`config.mk`:
```
export PLATFORM = ihp-sg13g2
export DESIGN_NAME = prog_chain_loader
export DESIGN_NICKNAME = d
export VERILOG_FILES = /design/src/rtl/prog_chain_loader.sv
export SDC_FILE = /design/constraint.sdc
export NUM_CORES = 1
export LEC_CHECK = 0
export BUFFER_PORTS_ARGS = -buffer_cell sg13g2_buf_2
export CAP_MARGIN = 10
export CORE_ASPECT_RATIO = 1.4
export CORE_UTILIZATION = 40
export CTS_CLUSTER_DIAMETER = 50
export DETAILED_ROUTE_END_ITERATION = 8
export PLACE_DENSITY = 0.61
export SLEW_MARGIN = 20
export SYNTH_ARGS = -nofsm -noshare
export SYNTH_HDL_FRONTEND = slang
export SYNTH_SLANG_ARGS = --single-unit
```
`constraint.sdc`:
```
create_clock -name prog_clk -period 1.3 [get_ports prog_clk]
set_input_delay 0.195 -clock prog_clk [delete_from_list [all_inputs] [get_ports prog_clk]]
set_output_delay 0.195 -clock prog_clk [all_outputs]
set_load 0.05 [all_outputs]
```
`src/rtl/prog_chain_loader.sv`:
```
// Scan-chain configuration loader: serializes cfg words MSB-first onto the
// prog chain for exactly CHAIN_LEN bits and repacks the displaced tail bits into readback words.
module prog_chain_loader #(
    parameter int CHAIN_LEN = 64,
    parameter int WORD_W    = 8
) (
    input  logic              prog_clk,
    input  logic              rst,
    input  logic              start,
    input  logic [WORD_W-1:0] cfg_data,
    input  logic              cfg_valid,
    output logic              cfg_ready,
    output logic              prog_data,
    output logic              prog_en,
    input  logic              chain_out,
    output logic              busy,
    output logic              done,
    output logic [WORD_W-1:0] rb_data,
    output logic              rb_valid
);
    localparam int CW = $clog2(CHAIN_LEN + 1);
    localparam int WW = $clog2(WORD_W + 1);
    localparam logic [CW-1:0] LEN = CW'(CHAIN_LEN);

    typedef enum logic [1:0] {S_IDLE, S_LOAD, S_SHIFT, S_DONE} state_t;

    state_t            state;
    logic [WORD_W-1:0] shreg;
    logic [WORD_W-1:0] rb_shreg;
    logic [CW-1:0]     total;
    logic [WW-1:0]     wcnt;
    logic [WW-1:0]     cur_len;
    logic [31:0]       remain;
    logic              last_bit;
    logic [WORD_W-1:0] rb_word;

    assign remain    = 32'(LEN - total);
    assign last_bit  = (wcnt + WW'(1)) == cur_len;
    // Short final word: captured bits sit in the LSBs, so left-justify them.
    assign rb_word   = {rb_shreg[WORD_W-2:0], chain_out} << (WW'(WORD_W) - cur_len);
    assign prog_data = prog_en & shreg[WORD_W-1];

    always_ff @(posedge prog_clk) begin
        if (rst) begin
            state     <= S_IDLE;
            cfg_ready <= 1'b0;
            prog_en   <= 1'b0;
            busy      <= 1'b0;
            done      <= 1'b0;
            rb_valid  <= 1'b0;
            rb_data   <= '0;
            shreg     <= '0;
            rb_shreg  <= '0;
            total     <= '0;
            wcnt      <= '0;
            cur_len   <= '0;
        end else begin
            done     <= 1'b0;
            rb_valid <= 1'b0;
            case (state)
                S_IDLE: begin
                    if (start) begin
                        state     <= S_LOAD;
                        cfg_ready <= 1'b1;
                        busy      <= 1'b1;
                        total     <= '0;
                    end
                end
                S_LOAD: begin
                    if (cfg_valid) begin
                        shreg     <= cfg_data;
                        rb_shreg  <= '0;
                        wcnt      <= '0;
                        cur_len   <= (remain >= 32'(WORD_W)) ? WW'(WORD_W) : WW'(remain);
                        cfg_ready <= 1'b0;
                        prog_en   <= 1'b1;
                        state     <= S_SHIFT;
                    end
                end
                S_SHIFT: begin
                    shreg    <= shreg << 1;
                    rb_shreg <= {rb_shreg[WORD_W-2:0], chain_out};
                    wcnt     <= wcnt + WW'(1);
                    total    <= total + CW'(1);
                    if (last_bit) begin
                        prog_en  <= 1'b0;
                        rb_data  <= rb_word;
                        rb_valid <= 1'b1;
                        if (total + CW'(1) == LEN) begin
                            state <= S_DONE;
                            done  <= 1'b1;
                        end else begin
                            state     <= S_LOAD;
                            cfg_ready <= 1'b1;
                        end
                    end
                end
                S_DONE: begin
                    state <= S_IDLE;
                    busy  <= 1'b0;
                end
                default: state <= S_IDLE;
            endcase
        end
    end
endmodule

```
==> flow_summary.toml, run 1 <==
[setup_path]
startpoint_type = "register"
end_kind = "register"
arrival_ns = 1.28
cp_cell_sequence = "xnor2_1, nand4_1, and3_2, buf_1, or4_1, a21oi_1"
worst_path_max_delay_cell = "dfrbpq_1"
max_stage_delay_ns = 0.22
criticalPathCategory = "register to register"
cp.required_ns = 1.40
r2r-end = "cfg_ready"
cp_max_fo = 5
regToRegSetupSlack_ns = 0.12
rr_worst_depth = 6
reg2reg_from = "wcnt[2]"

[yosys]
seq_area_frac_synth_pct = 47.22
synthFlopType = "dfrbpq_1"
ys_types = 32
avgSynthCellArea_sq_um = 16.04
synth_warnings = 1
synth-seq-cells = 45
syn_area_sq_um = 4668
synth_cells = 291

[timing]
setup_viol_count_final = 0
worst_pin_slew_ns = 0.2438
holdWs_ns = 0.1487
rsz0062_at_grt = "false"
drv_slew = 0
period_minus_slack_ns = 1.183
post-route-period-util_pct = 91.00
max_freq_ghz = 0.8453
clock-skew-final_ns = 0.01080
relSlewSlack_pct = 90.28
drv_fanout = 0
hold_violations = 0
finalSetupTns_ns = 0

[floorplan]
die_height_um = 162.8
fp.dieW_um = 126.3
pin_count = 27
coreArea_sq_um = 11320
rows = 33
initial_core_util_pct = 41.25
nWellTaps = 0
die-area_sq_um = 20570

[pwr]
powerDensity_nw_per_um2 = 491.1
switching_share_pct = 16.98
comb_power_share_pct = 7.5
vdd_ir_drop_max_uv = 5571
p_int_uw = 2249
switchingPower_uw = 459.9
clkPwrFrac_pct = 21.3
pwr-share-seq_pct = 71.2
power.leakage_uw = 0.3773

[worst_hold_path]
worstHoldPathCells = 3
hp-class = "input pin to register"
worstHoldStart = "cfg_data[0]"
holdPathEnd = "shreg[0]"

[cells_and_area]
n_antenna_cell = 0
area_growth_pct = 18.15
nets = 405
final-instance-count-excl-fill = 393
num-fill-cells = 691
drive_gt1_share_pct = 12.98

[global_routing]
grt_max_degree = 9
grt_pass1_wl_um = 13900
grt_usage_pct = 6.088
grt_antenna_before_repair = 0
grt_pass1_vias = 2252
overflow = 0

[place]
numPlacedInstances = 375
portBuffers = 26
hpwl_um = 6604
place_congestion = 0.4612

[detailed_routing]
ant_nets = 0
wire_per_inst_um = 21.59
dr.pass1.iters = 4
finalWirelength_um = 8486
vias = 2292
drt_iter0_drc = 147
viasPerCell = 5.832
drc = 0

[clock_tree]
cts_tree = "done"
numCtsBuffers = 9
clk_latency_ns = 0.23
cts.path.max_buffers = 2
clock-sinks = 45
holdBufCountCts = 0
h-tree-depth = 3
clk_pin_slew_ns = 0.05
cts_root_buf = "buf_4"

[outcome]
status = "finished clean"

[flow_run]
cap_violations = 0
per-layer routing:
| layer | vias up | GRT usage (%) | wire [um] |
|---|---|---|---|
| Metal1 | 1231 | - | - |
| Metal2 | 1023 | 16.60 | 4824 |
| Metal3 | 38 | 8.721 | 3440 |
| Metal4 | 0 | 0 | 221 |
| Metal5 | - | 0 | 0 |
metrics by stage:
stage | instance area [sq um] | setup WS, ns | utilization, % | power [uW]
after floorplan | 4988 | 0.1883 | - | 2090
after global placement | 5316 | 0.1248 | 46.98 | 2153
after detailed placement | 5316 | 0.07896 | 46.98 | 2154
after CTS | 5463 | 0.06066 | 48.28 | 2737
after global routing | 5516 | 0.02776 | 48.74 | 2816
final | 5516 | 0.1169 | 48.74 | 2709
flip-flops by register name, indices dropped and copies added, names as in the netlist:
register   flops
rb_shreg       7
shreg          8
rb_valid       1
done           1
cfg_ready      1
cur_len        4
busy           1
total          7
wcnt           4
prog_en        1
state          2
rb_data        8
synthesized netlist by cell type (4+ instances only):
cell type,count,area (sq um)
mux4_1,5,190.5
o21ai_1,16,145.2
nand2b_1,4,36.29
buf_2,6,54.43
nor2b_1,9,81.65
and2_1,16,145.2
nand4_1,5,54.43
nand2_1,16,116.1
nor4_1,4,43.55
nand3_1,18,163.3
a221oi_1,8,116.1
a22oi_1,7,75.94
a21oi_1,26,235.9
nor3_1,22,199.6
nor2_1,26,188.7
buf_1,14,101.6
a21o_1,4,50.80
inv_1,12,65.32
xnor2_1,4,58.06
dfrbpq_1,45,2204
mux2_1,5,90.72
worst max-delay path, delay by kind of cell (launching register included):
family,cells,cell delay [ns]
flip-flops,1,0.22
AO/OA/AOI/OAI,1,0.06
AND/OR/NAND/NOR,3,0.54
buffers and inverters,1,0.10
XOR/XNOR,1,0.14
placed cells by master (no fill, tap or decap), drive strengths merged:
master / n
dfrbpq: 45
xor2: 2
buf: 77
and2: 16
a221oi: 8
or2: 1
inv: 15
nand3b: 3
nand2b: 4
mux2: 5
o21ai: 16
xnor2: 4
nor2: 28
nand2: 17
nor4: 4
tiehi: 45
nand4: 5
or4: 3
nor2b: 9
and3: 3
mux4: 5
nor3: 22
a21oi: 27
a22oi: 7
nand3: 18
a21o: 4
cell families (layout without fill, tap and decap cells):
family | after synthesis | count (layout) | share of synthesized area (%)
compound gates | 62 | 62 | 13.68
xor+xnor | 6 | 6 | 1.866
mux | 10 | 10 | 6.024
buf+inv | 34 | 92 | 5.558
flops | 45 | 45 | 47.22
other cells | 1 | 45 | 0.1555
simple gates | 133 | 133 | 25.50
layout make-up:
type                    instances  area, sq um  share of cell area, %
flip-flops and latches         45         2208                  40.03
clock inverters                 3        16.33                 0.2961
multi-input cells             211         2203                  39.93
inverters                      12        65.32                  1.184
clock buffers                   9        130.6                  2.368
tie cells                      45        326.6                  5.921
repair buffers                 68        566.1                  10.26
power by group through the flow:
stage,clock [uW],sequential [uW],combinational [uW]
floorplan,0,1960,131
global placement,0,1950,199
detailed placement,0,1950,199
CTS,610,1930,200
global route,660,1930,227
finish,576,1930,203
worst max-delay path by stage:
| stage | startpoint | endpoint | slack, ns | depth (start not counted) |
|---|---|---|---|---|
| finish | wcnt[2] | cfg_ready | 0.12 | 6 |
| detailed placement | wcnt[1] | rb_data[5] | 0.08 | 6 |
| CTS | wcnt[1] | rb_data[5] | 0.06 | 6 |
| global placement | wcnt[1] | prog_en | 0.12 | 6 |
| floorplan | wcnt[1] | rb_data[0] | 0.19 | 6 |
| global route | wcnt[2] | cfg_ready | 0.03 | 6 |
repair_timing:
item / 4_1_cts / 5_1_grt
resized for setup: 0 / 4
endpoints found under the setup margin: 0 / 5
endpoints found under the hold margin: 0 / 0
setup buffers: 0 / 6
No activity file was read; power rests on OpenSTA's default activity.
==> run 2, diff against run 1 <==
- ABC_AREA: not set -> 1
- CTS_BUF_LIST: not set -> sg13g2_buf_4 sg13g2_buf_8
==> run 2 against run 1 <==
Compared with the run above:
- sequential share of layout area increased by 2.0 points
- register-to-register slack gained 0.03 ns
- area after synthesis is 4.4% lower
- clock power decreased by 0.7%
- non-clock buffer count fell by 17
- critical path depth up 4
- largest power group unchanged
==> flow_summary.toml, run 2 <==
[timing]
hold_violations = 0
relSlewSlack_pct = 90.44
setup_viol_count_final = 0
rsz0062_at_grt = "false"
drv_slew = 0
drv_fanout = 0
period_minus_slack_ns = 1.157
worst_pin_slew_ns = 0.2397
clock-skew-final_ns = 0.004666
post-route-period-util_pct = 89.01
finalSetupTns_ns = 0
max_freq_ghz = 0.8642

[place]
hpwl_um = 5946
portBuffers = 26
place_congestion = 0.4590
dpl_cell_area_sq_um = 5066

[yosys]
synthFlopType = "dfrbpq_1"
yosys.area.top_type = "dfrbpq_1"
synth_cells = 312
synthTopCellsByCount = "nand2_1 (46), dfrbpq_1 (45), nor2_1 (44)"
synth-seq-cells = 45
avgSynthCellArea_sq_um = 14.31
synth_warnings = 1
ys_top_cells_by_area = "dfrbpq_1 (49%), a21oi_1 (7.5%), nand2_1 (7.5%), nor2_1 (7.2%), o21ai_1 (4.1%)"
synth_top_cell_area_share_pct = 49.40
ys_types = 27
syn_area_sq_um = 4463
synthMostInstantiatedCell = "nand2_1"
seq_area_frac_synth_pct = 49.40

[pwr]
vdd_ir_drop_max_uv = 3741
switching_share_pct = 18.29
powerDensity_nw_per_um2 = 534.2
p_int_uw = 2297
switchingPower_uw = 514.4
power.leakage_uw = 0.3549
pwr-share-seq_pct = 70.2
finalPower_uw = 2812
clkPwrFrac_pct = 20.4
comb_power_share_pct = 9.5

[cells_and_area]
drive_gt1_share_pct = 15.72
final_cell_mix = "nand2_1 (46), tiehi (45), nor2_1 (44)"
reg.largest.list = "rb_data (8), shreg (8)"
area_growth_pct = 17.93
final_core_util_pct = 49.00
mostFrequentLayoutCell = "nand2_1"
stdcell_area_sq_um = 5264
nets = 419
n_antenna_cell = 0
num-fill-cells = 673

[detailed_routing]
drc = 0
vias = 2166
finalWirelength_um = 7531
viasPerCell = 5.322
drt_iter0_drc = 64
dr.pass1.iters = 4
ant_nets = 0
wire_per_inst_um = 18.50

[floorplan]
fp.dieW_um = 124.3
die-area_sq_um = 19880
rows = 32
coreArea_sq_um = 10740
nWellTaps = 0
initial_core_util_pct = 41.55
die_height_um = 160.0
pin_count = 27

[worst_hold_path]
hp-class = "input pin to register"
worstHoldPathCells = 2

[clock_tree]
numCtsBuffers = 9
cts.path.max_buffers = 2
cts_tree = "done"
clk_pin_slew_ns = 0.05
clock-sinks = 45
holdBufCountCts = 0
cts_root_buf = "buf_4"
clk_latency_ns = 0.23
h-tree-depth = 3

[flow_run]
cap_violations = 0

[setup_path]
criticalPathCategory = "register to register"
cp.required_ns = 1.40
rr_worst_depth = 10
cp_max_fo = 8
end_kind = "register"
arrival_ns = 1.26
startpoint_type = "register"

[global_routing]
grt_pass1_wl_um = 12510
grt_antenna_before_repair = 0
overflow = 0
grt_max_degree = 9
grt_usage_pct = 5.516
grt_pass1_vias = 2205

[outcome]
status = "finished clean"
[run 2: routing by layer]
layer   wire [um]  global-route usage, %  up-vias  share of wire (%)
Metal1          -                      -     1205                  -
Metal2       4479                  15.39      933                 59
Metal4        227                 0.2343        0                3.0
Metal5          0                      0        -                  0
Metal3       2824                  7.461       28                 37
[run 2: power groups by stage]
stage | sequential [uW] | clock [uW] | combinational, uW
floorplan | 2010 | 0 | 166
global placement | 2000 | 0 | 260
detailed placement | 2000 | 0 | 262
CTS | 1970 | 601 | 263
global route | 1980 | 643 | 304
finish | 1970 | 572 | 267
[run 2: kinds of logic (layout without fill, tap and decap cells)]
family                 count (synthesis)  in the layout  synth area share [%]
XOR/XNOR                               2              2                0.6505
flip-flops                            45             45                 49.40
AND/OR/NAND/NOR                      149            149                 27.93
other                                  1             45                0.1626
AO/OA/AOI/OAI                         72             72                 15.40
buffers and inverters                 43             94                 6.464
[run 2: final cells by class]
| cell class | count | area (sq um) | area share (%) |
|---|---|---|---|
| clock buffers | 9 | 130.6 | 2.482 |
| clock inverters | 3 | 16.33 | 0.3102 |
| inverters | 31 | 174.2 | 3.309 |
| multi-input cells | 223 | 1963 | 37.30 |
| flip-flops and latches | 45 | 2210 | 41.99 |
| tie cells | 45 | 326.6 | 6.205 |
| repair buffers | 51 | 442.7 | 8.411 |
[run 2: final timing paths]
path | from | end | slack (ns)
setup / recovery | wcnt[0] | rb_data[1] | 0.14
hold reg to reg | cfg_ready | cfg_ready | 0.30
hold / removal | rst | shreg[0] | 0.11
setup reg to reg | wcnt[0] | rb_data[1] | 0.14
[run 2: repair_timing]
item	in CTS	in global routing
hold endpoints to repair	0	0
setup buffers	0	4
gates resized for setup	0	6
setup endpoints to repair	0	9
[run 2: critical path, stage by stage (launching register included)]
cell and delay [ns]:
dfrbpq_2 0.21, buf_1 0.09, nand4_1 0.13, nand2_1 0.07, nand2_1 0.07, nand2_2 0.04
nand2_2 0.06, nor2_2 0.12, buf_8 0.12, nor2_1 0.04, nor3_2 0.08
[run 2: through the flow]
| step | hold slack (ns) | setup WS (ns) | std cells |
|---|---|---|---|
| 2_1_floorplan | 0.2750 | 0.2229 | 356 |
| 3_3_place_gp | 0.2851 | 0.06479 | 391 |
| 3_5_place_dp | 0.2842 | 0.01817 | 391 |
| 4_1_cts | 0.1112 | 0.001407 | 403 |
| 5_1_grt | 0.1020 | 0.007837 | 407 |
| 6_report | 0.1149 | 0.1429 | 407 |
==> run 3, diff against run 2 <==
- ABC_AREA: 1 -> 0
- CORE_MARGIN: not set -> 20
- SETUP_SLACK_MARGIN: not set -> 0.4
==> run 3 against run 2 <==
Compared with the run above:
- fmax increased by 7.3%
- clock power increased by 3.8%
- core utilization increased by 6.9 points
- critical endpoint is now rb_data[5]
- largest cell class is now multi-input combinational cells
==> flow_summary.toml, run 3 (same netlist as run 1, synthesis figures left out) <==
[outcome]
status = "finished clean"

[setup_path]
regToRegSetupSlack_ns = 0.22
crit_family = "simple AND/OR/NAND/NOR gates"
cp_cell_sequence = "xnor2_1, nand4_1, and3_2, buf_8, nor4_2, nor3_1"
crit_buf_inv = 1
max_stage_delay_ns = 0.22
cp.required_ns = 1.42
startpoint_type = "register"
criticalPathCategory = "register to register"
cp_max_fo = 8
worst_path_max_delay_cell = "dfrbpq_2"
arrival_ns = 1.20
end_kind = "register"

[place]
portBuffers = 26
place_congestion = 0.4863
place_ws_ns = 0.1464
hpwl_um = 6866

[timing]
max_freq_ghz = 0.9271
drv_slew = 0
worst_pin_slew_ns = 0.1904
period_minus_slack_ns = 1.079
drv_fanout = 0
holdWs_ns = 0.1137
relSlewSlack_pct = 92.41
clock-skew-final_ns = 0.007936
rsz0062_at_grt = "true"
setup_viol_count_final = 0
hold_violations = 0
finalSetupTns_ns = 0
post-route-period-util_pct = 82.97
setup_ws_ns = 0.2214

[global_routing]
grt_antenna_before_repair = 0
overflow = 0
grt_max_degree = 9
grt_usage_pct = 5.920
grt_pass1_wl_um = 14660
grt_pass1_vias = 2377

[detailed_routing]
vias = 2450
viasPerCell = 5.568
ant_nets = 0
finalWirelength_um = 9470
drt_iter0_drc = 115
drc = 0
dr.pass1.iters = 4
wire_per_inst_um = 21.52

[cells_and_area]
drive_gt1_share_pct = 27.73
area_growth_pct = 35.60
final_cell_mix = "buf_1 (50), tiehi (45), buf_2 (41)"
reg.largest.list = "rb_data (8), shreg (8)"
mostFrequentLayoutCell = "buf_1"
n_antenna_cell = 0
final_core_util_pct = 55.94
nets = 448

[pwr]
powerDensity_nw_per_um2 = 443.1
power.leakage_uw = 0.3432
finalPower_uw = 2805
vdd_ir_drop_max_uv = 8360

[clock_tree]
clk_pin_slew_ns = 0.05
numCtsBuffers = 9
cts_tree = "done"
clk_latency_ns = 0.24
h-tree-depth = 3
cts_root_buf = "buf_4"
clock-sinks = 45
holdBufCountCts = 0
cts.path.max_buffers = 2

[floorplan]
die-area_sq_um = 22040
initial_core_util_pct = 41.25
rows = 33
coreArea_sq_um = 11320
fp.dieW_um = 131.3
pin_count = 27
die_height_um = 167.8
nWellTaps = 0

[worst_hold_path]
hp-class = "input pin to register"

[flow_run]
cap_violations = 0
## run 3: worst paths after layout
check / startpoint / end / cells past startpoint
worst min register to register: rb_data[1] / rb_data[1] / 2
worst max-delay path: cur_len[1] / rb_data[5] / 6
worst min-delay path: rst / rb_valid / 2
worst max register to register: cur_len[1] / rb_data[5] / 6
## run 3: metal layers
layer,part of all wire [%],wire length [um],GRT usage (%),vias to the layer above
Metal4,4.9,460,0.3836,0
Metal1,-,-,-,1322
Metal5,0,0,0,-
Metal2,58,5446,16.56,1071
Metal3,38,3562,7.923,57
## run 3: timing repair
| action | CTS | global route |
|---|---|---|
| setup buffers | 34 | 18 |
| gates resized for setup | 52 | 36 |
| setup endpoints to repair | 44 | 45 |
| pin swaps | 29 | 29 |
## run 3: final cells by class
cell class,count,area (sq um)
clock buffer,9,130.6
tie,45,326.6
fill,646,4986
multi-input combinational,211,2371
timing repair buffer,111,1165
inverter,12,67.13
sequential,45,2232
clock inverter,7,38.10
## run 3: where the power goes
part	switching, uW	internal [uW]
clock	323	271
combinational	149	127
sequential	18.8	1920
total	490	2310
## run 3: through the flow
stage / cell area [sq um] / std cells
6_report: 6330 / 440
5_1_grt: 6330 / 440
4_1_cts: 5998 / 422
3_5_place_dp: 5303 / 372
3_3_place_gp: 5303 / 372
2_1_floorplan: 5031 / 335
